`src/rtl/master_rx.sv`:
```
// Receive-side descrambler for a 1/2/4-lane PIPE interface.
// Gen1/Gen2 LFSR (x^16+x^5+x^4+x^3+1), lanes processed in order within one cycle.
module master_rx #(
    parameter logic [15:0] SEED = 16'hFFFF
) (
    input  logic        clk,
    input  logic        reset_n,
    input  logic        turnOff,
    input  logic [5:0]  PIPEWIDTH,
    input  logic        rxValid,
    input  logic [31:0] rxData,
    input  logic [3:0]  rxDataK,
    output logic [31:0] slaveData,
    output logic [3:0]  slaveDataK,
    output logic        slaveValid
);

    localparam logic [7:0]  K_COM = 8'hBC;
    localparam logic [7:0]  K_SKP = 8'h1C;
    localparam logic [15:0] POLY  = 16'h0039;

    logic [15:0] r_lfsr;
    logic [31:0] r_data;
    logic [3:0]  r_data_k;
    logic        r_valid;

    logic [3:0]  w_lane_active;
    logic [31:0] w_data_out;
    logic [3:0]  w_k_out;
    logic [15:0] w_lfsr_next;

    // Advance the LFSR by eight bit times; upper byte returns the eight
    // output bits (first bit in time at bit 0), lower half the new state.
    function automatic logic [23:0] lfsr_adv8(input logic [15:0] state);
        logic [15:0] s;
        logic [7:0]  m;
        s = state;
        m = '0;
        for (int b = 0; b < 8; b++) begin
            m[b] = s[15];
            s    = {s[14:0], 1'b0} ^ (s[15] ? POLY : 16'h0000);
        end
        return {m, s};
    endfunction

    always_comb begin
        unique case (PIPEWIDTH)
            6'd8:    w_lane_active = 4'b0001;
            6'd16:   w_lane_active = 4'b0011;
            default: w_lane_active = 4'b1111;
        endcase
    end

    // Lane n sees the LFSR left behind by lane n-1 in the same cycle.
    always_comb begin
        logic [15:0] v_lfsr;
        logic [23:0] v_adv;
        logic [7:0]  v_byte;
        logic        v_k;
        w_data_out = '0;
        w_k_out    = '0;
        v_lfsr     = r_lfsr;
        v_adv      = '0;
        v_byte     = '0;
        v_k        = 1'b0;
        for (int i = 0; i < 4; i++) begin
            if (w_lane_active[i]) begin
                v_byte     = rxData[8*i +: 8];
                v_k        = rxDataK[i];
                v_adv      = lfsr_adv8(v_lfsr);
                w_k_out[i] = v_k;
                if (turnOff) begin
                    w_data_out[8*i +: 8] = v_byte;
                end else if (v_k && (v_byte == K_COM)) begin
                    w_data_out[8*i +: 8] = v_byte;
                    v_lfsr               = SEED;
                end else if (v_k && (v_byte == K_SKP)) begin
                    w_data_out[8*i +: 8] = v_byte;
                end else if (v_k) begin
                    w_data_out[8*i +: 8] = v_byte;
                    v_lfsr               = v_adv[15:0];
                end else begin
                    w_data_out[8*i +: 8] = v_byte ^ v_adv[23:16];
                    v_lfsr               = v_adv[15:0];
                end
            end
        end
        if (turnOff) begin
            w_lfsr_next = SEED;
        end else if (rxValid) begin
            w_lfsr_next = v_lfsr;
        end else begin
            w_lfsr_next = r_lfsr;
        end
    end

    always_ff @(posedge clk or negedge reset_n) begin
        if (!reset_n) begin
            r_lfsr   <= SEED;
            r_data   <= '0;
            r_data_k <= '0;
            r_valid  <= 1'b0;
        end else begin
            r_lfsr  <= w_lfsr_next;
            r_valid <= rxValid;
            if (rxValid) begin
                r_data   <= w_data_out;
                r_data_k <= w_k_out;
            end
        end
    end

    assign slaveData  = r_data;
    assign slaveDataK = r_data_k;
    assign slaveValid = r_valid;

endmodule

```
`config.mk`:
```
export PLATFORM = asap7
export DESIGN_NAME = master_rx
export DESIGN_NICKNAME = d
export VERILOG_FILES = /design/src/rtl/master_rx.sv
export SDC_FILE = /design/constraint.sdc
export NUM_CORES = 1
export LEC_CHECK = 0
export BUFFER_PORTS_ARGS = -buffer_cell BUFx2_ASAP7_75t_R
export CORE_MARGIN = 0.5
export CORE_UTILIZATION = 45
export CORNER = TC
export CTS_CLUSTER_DIAMETER = 8
export CTS_CLUSTER_SIZE = 14
export DETAILED_ROUTE_END_ITERATION = 12
export PLACE_DENSITY = 0.66
export SLEW_MARGIN = 20
export SYNTH_ARGS = -nofsm -noshare
export SYNTH_HDL_FRONTEND = slang
export SYNTH_SLANG_ARGS = --single-unit
```
`constraint.sdc`:
```
# times in ps, capacitances in fF
create_clock -name clk -period 790 [get_ports clk]
set_input_delay 79 -clock clk [delete_from_list [all_inputs] [get_ports clk]]
set_output_delay 79 -clock clk [all_outputs]
set_load 1 [all_outputs]
```
==> results of run 1 <==
-- critical path, stage by stage (launching register included) --
cell	delay, ps
DFFASRHQNx1	101
XNOR2x2	50
XNOR2x2	39
AO32x1	57
AO21x1	38
AND4x1	21
OR4x1	45
NAND2x1	39
XNOR2x2	45
OA21x2	28
OA211x2	32
OA211x2	39
OAI21x1	13
-- layer usage --
layer  vias to the layer above  track usage  part of all wire
M5                           0       0.0199             0.019
M7                           -            0                 0
M2                        3811        0.294              0.37
M1                        2507            -                 -
M4                          65       0.0272              0.13
M6                           0            0                 0
M3                         593        0.230              0.49
-- path summary, 6_finish.rpt --
| path | start | to | slack [ps] | cells past startpoint |
|---|---|---|---|---|
| max in group asynchronous | reset_n | r_lfsr[4]$_DFFE_PN1P_ | 620 | 2 |
| min in group asynchronous | reset_n | r_lfsr[13]$_DFFE_PN1P_ | 40 | 1 |
| max | r_lfsr[15]$_DFFE_PN1P_ | r_lfsr[4]$_DFFE_PN1P_ | 223 | 12 |
| max reg2reg | r_lfsr[15]$_DFFE_PN1P_ | r_lfsr[4]$_DFFE_PN1P_ | 223 | 12 |
| min | rxValid | slaveData[29]$_DFFE_PN0P_ | 40 | 2 |
| min reg2reg | slaveData[14]$_DFFE_PN0P_ | slaveData[14]$_DFFE_PN0P_ | 55 | 1 |
-- state kept, by name, indices dropped and copies added (netlist names) --
register,count
slaveValid,1
slaveDataK,4
slaveData,32
r_lfsr,16
-- area by class of cell --
class	instances	area, sq um	area share
well taps	102	2.97	0.0309
inverters	71	3.13	0.0326
clock buffers	6	0.583	0.00606
multi-input cells	511	60.6	0.630
repair buffers	86	6.33	0.0658
tie cells	53	2.32	0.0241
flip-flops and latches	53	20.1	0.209
clock inverters	2	0.175	0.00182
-- power groups by stage --
stage | clock (mW) | sequential [mW] | combinational [mW]
after floorplan | 0 | 0.118 | 0.586
after global placement | 0 | 0.135 | 0.640
after detailed placement | 0 | 0.135 | 0.642
after CTS | 0.0430 | 0.132 | 0.645
after global routing | 0.0445 | 0.134 | 0.672
final | 0.0419 | 0.132 | 0.651
-- cell families after synthesis --
group           synth area share
flops                      0.230
buf+inv                   0.0767
compound gates             0.275
xor+xnor                   0.196
simple gates               0.223
other cells             0.000500
-- metrics by stage --
stage,setup slack (ps),power (mW),util,cells
2_1_floorplan,262,0.704,-,731
3_3_place_gp,179,0.775,0.500,876
3_5_place_dp,172,0.777,0.500,876
4_1_cts,227,0.820,0.504,884
5_1_grt,210,0.850,0.504,884
6_report,223,0.826,0.504,884
-- cell usage after synthesis (2+ instances only) --
cell / instances
AO221x1: 6
NOR3x1: 3
BUFx6f: 4
AND4x2: 2
OR2x2: 18
AND2x2: 35
OAI21x1: 11
AOI211x1: 2
XOR2x2: 19
BUFx4f: 2
NOR2x1: 18
XNOR2x1: 8
INVx1: 69
OA21x2: 35
OAI22x1: 25
OA211x2: 20
OR5x1: 2
AO21x2: 2
NAND3x1: 5
AND3x1: 22
OR4x1: 9
OR3x1: 41
AO21x1: 35
INVx2: 2
NAND2x1: 38
BUFx2: 33
BUFx3: 4
AO22x1: 8
AOI21x1: 16
OA31x2: 3
AO32x1: 12
AOI22x1: 12
DFFASRHQNx1: 53
XNOR2x2: 79
AOI221x1: 2
AO31x2: 3
AND4x1: 11
==> qor.csv, run 1 <==
metric,value,unit
outcome,finished clean,
largest net degree at the start of global routing,39,
clock-pin slew on the worst setup and hold paths,32,ps
Crit Path Class,reg2reg,
Leak,67.2,nW
worst hold margin,40.1,ps
die width,14.9,um
num rows,51,
gp weighted congestion,0.597,
Setup crit start kind,flip-flop,
initial core utilization,0.458,
HPWL after DPL,1700,um
"flops & latches, synth",53,
"Area growth, synth to finish",10.0,%
crit end category,flip-flop,
fillcell total,997,
H-tree Lvls,2,
sequential power share,0.160,
VDD IR max,2.16,mV
I/O pins,83,
Crit path required time,837,ps
Post-synth ARST share,1.00,
RSZ-0062 raised after global routing,no,
port bufs,82,
setup bufs post-CTS,0,
Overall Global Routing Usage,0.118,
CTS tree,built,
vias in the first global route,6234,
Net Sw Frac,0.425,
maximum fanout along the worst path,8,
Post-Syn Instances,679,
Syn Area/Cell,0.129,sq um
M2 wire length,807,um
number of distinct library cells after synthesis,47,
first-pass GRT wire length,3360,um
"Seq/Total Area, Yosys",0.230,
Routed WL per cell,2.48,um
final WL,2190,um
Worst Tran Pin Value,193,ps
DR WL M4,274,um
core box area,191,sq um
clock skew,4.91,ps
"Hold Vio Cnt, Final",0,
Psw,0.351,mW
Die ar.,223,sq um
hold crit path type,in2reg,
post-layout min period,567,ps
Max-Slew Margin vs Limit,0.396,
routed wl M3,1060,um
root buf cell,BUFx4,
Synth Warn #,1,
Clock Path Buffers,2,
area of the mapped netlist,87.5,sq um
Clk pwr share,0.051,
post-cts sizing count,0,
fraction of layout cells with a size suffix above 1,0.409,
DIE HEIGHT,14.9,um
Synth Flop Type,DFFASRHQNx1,
cell area after layout,96.2,sq um
Yosys top cell by area,DFFASRHQNx1,
post-place instance area,95.5,sq um
n_diodes,0,
most frequent cells in the layout,"BUFx2, XNOR2x2, INVx1, DFFASRHQNx1, TIEHIx1",
hold buffer count at CTS,0,
Comb pwr share,0.789,
Max Slew Vio Count,0,
pwr/cell area,8580,nW/um^2
share of the synthesized area in the top cell type,0.230,
fin crit share,0.718,
drt via density,7.89,
detailed router's first-iteration violation count,189,
"commonest non-fill, non-tap cell in the layout",BUFx2,
final setup vio count,0,
synth top area cells,"DFFASRHQNx1, XNOR2x2, OAI22x1",
arrival time worst endpoint,614,ps
Max Cap Viol,0,
Clock Latency Late Sink,62,ps
CTS Buf Count,5,
routed vias,6976,
# DRC,0,
CTS sink count,53,
fin nets,827,
setup tns final,0,ps
Power Internal,0.475,mW
Routed Antenna Nets,0,
GRT overflow,0,
Fmax,1760,MHz
first drt pass iteration count,4,
(Power assumes the default switching activity.)
==> inputs of run 2 (changes only) <==
ABC_AREA = 1   (was unset)
PLACE_DENSITY = 0.68   (was 0.66)
clock period = 520 ps   (was 790 ps; I/O delays follow)
==> run 2 against run 1 <==
Synthesized cell count is 29% higher; sequential power is 22% higher; non-clock buffer count is 132 higher; clock skew is 1.4 ps higher; die area is 13% higher; sequential share of layout area is 4.5 points lower; critical endpoint is now r_lfsr[7]$_DFFE_PN1P_.
==> qor.csv, run 2 <==
metric,value,unit
outcome,finished clean,
share of the synthesized area in the top cell type,0.201,
Synth Flop Type,DFFASRHQNx1,
final setup vio count,0,
num rows,55,
drt via density,6.80,
root buf cell,BUFx4,
HPWL after DPL,2020,um
synth top area cells,"DFFASRHQNx1, OAI21x1, XOR2x2",
Crit path required time,570,ps
"Area growth, synth to finish",22.2,%
largest family of logic cells by synthesized area,compound AO/OA/AOI/OAI gates,
pwr/cell area,10900,nW/um^2
Routed WL per cell,1.99,um
GRT overflow,0,
Compound-Gate Fraction of Synth Area,0.311,
Worst Tran Pin Value,183,ps
Max Cap Viol,0,
Max Slew Vio Count,0,
"Seq/Total Area, Yosys",0.201,
R2R Path End,r_lfsr[7]$_DFFE_PN1P_,
CTS Buf Count,5,
Critical Path Most Common Cell,AOI21x1,
"flops & latches, synth",53,
arrival time worst endpoint,553,ps
first-pass GRT wire length,3810,um
crit end category,flip-flop,
fin crit share,0.968,
crit path cell chain,XNOR2x2 -> XOR2x2 -> AND2x2 -> OAI21x1 -> NAND2x2 -> XOR2x2 -> INVx1 -> NAND2x1 -> AO21x1 -> AOI21x1 -> BUFx3 -> AOI21x1 -> AOI21x1 -> BUFx3 -> XOR2x2 -> XOR2x1 -> AOI21x1 -> OAI21x1,
M4 Use GR,0.0180,
Crit Path Class,reg2reg,
fillcell total,1253,
"Hold Vio Cnt, Final",0,
"Core Util, Final",0.555,
DIE HEIGHT,15.9,um
"commonest non-fill, non-tap cell in the layout",INVx1,
Post-Syn Instances,875,
area of the mapped netlist,100,sq um
Syn Area/Cell,0.114,sq um
Setup crit start kind,flip-flop,
fraction of layout cells with a size suffix above 1,0.346,
VDD IR max,3.14,mV
most frequent cells in the layout,"INVx1, BUFx3, OAI21x1, NOR2x1, BUFx2",
detailed router's first-iteration violation count,96,
final WL,2450,um
Synth Warn #,1,
Post-synth ARST share,1.00,
Worst path max stage delay,78,ps
most frequent cell after synthesis,INVx1,
hold path depth,3,
maximum fanout along the worst path,4,
M2 track demand over resource,0.293,
Die ar.,253,sq um
worst hold endpoint,slaveData[31]$_DFFE_PN0P_,
CTS tree,built,
initial core utilization,0.454,
Clock Latency Late Sink,65,ps
core box area,221,sq um
Buf/Inv on CP,3,
H-tree Lvls,2,
GRT M3 Usage,0.252,
post-layout min period,504,ps
Overall Global Routing Usage,0.119,
flop-to-flop setup slack,16,ps
# DRC,0,
port bufs,82,
CTS sink count,53,
hold_sp,rxData[31],
synthesized-area fraction occupied by adder cells,0,
Leak,95.6,nW
vias in the first global route,7565,
setup tns final,0,ps
clock-pin slew on the worst setup and hold paths,36,ps
largest net degree at the start of global routing,35,
Yosys top cell by area,DFFASRHQNx1,
routed vias,8353,
die width,15.9,um
number of distinct library cells after synthesis,42,
reg2reg path depth,18,
commonest cells in the netlist,"INVx1, OAI21x1, NOR2x1, AOI21x1, NAND2x1",
hold buffer count at CTS,0,
hold crit path type,in2reg,
first drt pass iteration count,4,
crit-path leading delay family,XOR/XNOR gates,
gp weighted congestion,0.591,
xor and xnor area share after synthesis,0.124,
I/O pins,83,
gr busiest metal,M2,
worst hold margin,8.60,ps
Fmax,1990,MHz
Routed Antenna Nets,0,
slowest CP cell,DFFASRHQNx1,
n_diodes,0,
Reg2Reg Launch Point,r_lfsr[13]$_DFFE_PN1P_,
max reg flops,32,
Power Total,1.34,mW
clock skew,6.34,ps
Max-Slew Margin vs Limit,0.427,
Clock Path Buffers,2,
simple-gate share of the synthesized area,0.262,
fin nets,1163,
-- run 2: per-layer routing --
metal	wire length [um]	up-vias
M7	0	-
M6	0	0
M5	31	0
M4	229	36
M3	1230	475
M2	958	4564
M1	-	3278
-- run 2: logic make-up after synthesis --
| logic type | after synthesis |
|---|---|
| compound gates | 280 |
| xor+xnor | 77 |
| buf+inv | 192 |
| flops | 53 |
| other cells | 1 |
| simple gates | 272 |
-- run 2: layout make-up --
class / instances / area [sq um] / area share
Tap cell: 110 / 3.21 / 0.0262
Clock buffer: 5 / 0.510 / 0.00417
Inverter: 157 / 7.03 / 0.0574
Tie cell: 53 / 2.32 / 0.0190
Timing Repair Buffer: 218 / 18.7 / 0.153
Sequential cell: 53 / 20.1 / 0.164
Multi-Input combinational cell: 629 / 69.8 / 0.571
Clock inverter: 3 / 0.583 / 0.00477
-- run 2: how the worst max path moves through the flow --
stage / to / slack, ps / from / depth (start not counted)
after floorplan: r_lfsr[5]$_DFFE_PN1P_ / 17 / rxDataK[0] / 21
after global placement: r_lfsr[7]$_DFFE_PN1P_ / -11 / rxData[4] / 20
after detailed placement: r_lfsr[7]$_DFFE_PN1P_ / -18 / rxData[4] / 20
after CTS: r_lfsr[5]$_DFFE_PN1P_ / 16 / r_lfsr[12]$_DFFE_PN1P_ / 19
after global routing: r_lfsr[8]$_DFFE_PN1P_ / -0.9 / r_lfsr[14]$_DFFE_PN1P_ / 17
final: r_lfsr[7]$_DFFE_PN1P_ / 16 / r_lfsr[13]$_DFFE_PN1P_ / 18
-- run 2: worst min-delay path, delay by kind of cell --
family	cells	cell delay [ps]
AO/OA/AOI/OAI	1	8
buffers and inverters	1	20
AND/OR/NAND/NOR	1	13
-- run 2: timing repair --
action,CTS,global route
endpoints found under the setup margin,0,3
setup buffers,0,4
endpoints found under the hold margin,0,0
gates resized for setup,0,1
-- run 2: report_power, final --
group | internal (mW) | total (mW) | leakage (nW) | switching [mW]
clock network | 0.0223 | 0.0713 | 1.08 | 0.0490
registers | 0.141 | 0.161 | 9.64 | 0.0207
logic | 0.542 | 1.11 | 84.9 | 0.564
-- run 2: stage by stage --
stage | std cells | cell area [sq um] | setup WS, ps
floorplan | 927 | 102 | 16.9
global placement | 1216 | 121 | -11.5
detailed placement | 1216 | 121 | -17.7
CTS | 1224 | 122 | 15.9
global route | 1228 | 122 | -0.945
finish | 1228 | 122 | 16.5
==> inputs of run 3 (changes only) <==
CELL_PAD_IN_SITES_DETAIL_PLACEMENT = 1   (was unset)
CELL_PAD_IN_SITES_GLOBAL_PLACEMENT = 1   (was unset)
CORE_ASPECT_RATIO = 1.1   (was unset)
PLACE_DENSITY = unset   (was 0.68)
PLACE_DENSITY_LB_ADDON = 0.1   (was unset)
clock period = 595 ps   (was 520 ps; I/O delays follow)
==> run 3 against run 2 <==
Global-route usage is 0.86 points higher; die area hardly changed; worst hold slack better by 4.1 ps; clock-buffer cell count stayed put; critical endpoint is now r_lfsr[9]$_DFFE_PN1P_; highest routed layer unchanged.
==> qor.csv, run 3 (synthesis results as in run 2) <==
metric,value,unit
num rows,57,
Setup crit start kind,flip-flop,
I/O pins,83,
largest net degree at the start of global routing,36,
# DRC,0,
"Area growth, synth to finish",11.7,%
worst hold margin,12.7,ps
max reg flops,32,
Max Cap Viol,0,
Leak,80.0,nW
initial core utilization,0.460,
CTS sink count,53,
n_diodes,0,
clock skew,5.24,ps
VDD IR max,2.21,mV
Crit path required time,643,ps
vias in the first global route,7576,
port bufs,82,
crit end category,flip-flop,
DIE HEIGHT,16.6,um
clock-pin slew on the worst setup and hold paths,36,ps
Fmax,1790,MHz
Max Slew Vio Count,0,
"Hold Vio Cnt, Final",0,
"commonest non-fill, non-tap cell in the layout",INVx1,
gp weighted congestion,0.598,
Power Total,1.05,mW
final WL,2620,um
hold crit path type,in2async,
fin nets,1054,
fin crit share,0.942,
final setup vio count,0,
outcome,finished clean,
routed vias,7976,
Final WS setup,34.8,ps
first drt pass iteration count,3,
Clock Path Buffers,2,
fillcell total,1704,
setup tns final,0,ps
die width,15.2,um
post-cts sizing count,0,
core box area,218,sq um
first-pass GRT wire length,4070,um
arrival time worst endpoint,608,ps
Routed WL per cell,2.33,um
root buf cell,BUFx4,
H-tree Lvls,2,
reg2reg path depth,18,
most frequent cells in the layout,"INVx1, OAI21x1, NOR2x1, BUFx2, AOI21x1",
Clock Latency Late Sink,64,ps
drt via density,7.10,
post-layout min period,560,ps
maximum fanout along the worst path,7,
pre-CTS setup slack,10.9,ps
pwr/cell area,9380,nW/um^2
Die ar.,253,sq um
CTS tree,built,
Routed Antenna Nets,0,
fraction of layout cells with a size suffix above 1,0.276,
Max-Slew Margin vs Limit,0.557,
Worst Tran Pin Value,142,ps
CTS Buf Count,5,
detailed router's first-iteration violation count,112,
Crit Path Class,reg2reg,
Overall Global Routing Usage,0.128,
GRT overflow,0,
RSZ-0062 raised after global routing,no,
HPWL after DPL,2140,um
run 3: changes by cell type in the layout (fill, tap and decap cells not counted), sizes merged:
cell,change
BUF,-109
CKINVDC,-1
INV,+1
run 3: final cells by class:
type                            count  area (sq um)  share of cell area
Clock buffer                        5         0.510             0.00457
Clock inverter                      3         0.365             0.00326
Inverter                          157          7.03              0.0629
Multi-Input combinational cell    629          69.8               0.624
Sequential cell                    53          20.1               0.180
Tap cell                          114          3.32              0.0297
Tie cell                           53          2.32              0.0207
Timing Repair Buffer              109          8.38              0.0750
run 3: final timing paths:
kind / from / endpoint / slack, ps
setup / recovery: r_lfsr[13]$_DFFE_PN1P_ / r_lfsr[9]$_DFFE_PN1P_ / 35
hold / removal: reset_n / slaveData[0]$_DFFE_PN0P_ / 13
setup reg to reg: r_lfsr[13]$_DFFE_PN1P_ / r_lfsr[9]$_DFFE_PN1P_ / 35
hold reg to reg: slaveData[31]$_DFFE_PN0P_ / slaveData[31]$_DFFE_PN0P_ / 57
max in group asynchronous: reset_n / r_lfsr[11]$_DFFE_PN1P_ / 436
min in group clk: rxDataK[2] / slaveDataK[2]$_DFFE_PN0P_ / 15
run 3: stage by stage:
step                cell area (sq um)   util  instances
floorplan                         102      -        927
global route                      112  0.513       1123
global placement                  111  0.509       1114
detailed placement                111  0.509       1114
CTS                               112  0.513       1123
finish                            112  0.513       1123
run 3: power breakdown:
group / switching, mW / internal (mW)
sequential: 0.0216 / 0.123
combinational: 0.468 / 0.374
clock: 0.0426 / 0.0194
total: 0.532 / 0.516
run 3: metal layers:
| layer | GRT usage | share of wire | up-vias | wire length [um] |
|---|---|---|---|---|
| M1 | - | - | 3059 | - |
| M2 | 0.293 | 0.39 | 4557 | 1020 |
| M3 | 0.287 | 0.55 | 309 | 1430 |
| M4 | 0.0183 | 0.053 | 51 | 139 |
| M5 | 0.0164 | 0.013 | 0 | 34 |
| M6 | 0 | 0 | 0 | 0 |
| M7 | 0 | 0 | - | 0 |
run 3: critical path, stage by stage (launching register included):
cell	delay [ps]
DFFASRHQNx1	96
XNOR2x2	52
XOR2x2	38
AND2x2	23
OAI21x1	15
NAND2x2	30
XOR2x2	36
INVx1	12
NAND2x1	9
AO21x1	24
AOI21x1	23
INVx1	18
NAND2x1	16
AOI21x1	35
XOR2x2	47
AND2x2	24
NOR2x1	12
OAI21x1	12
AOI21x1	16
run 3: what timing repair did:
item / in CTS / in global routing
endpoints found under the hold margin: 5 / 0
hold buffers: 1 / 0
setup buffers: 0 / 0
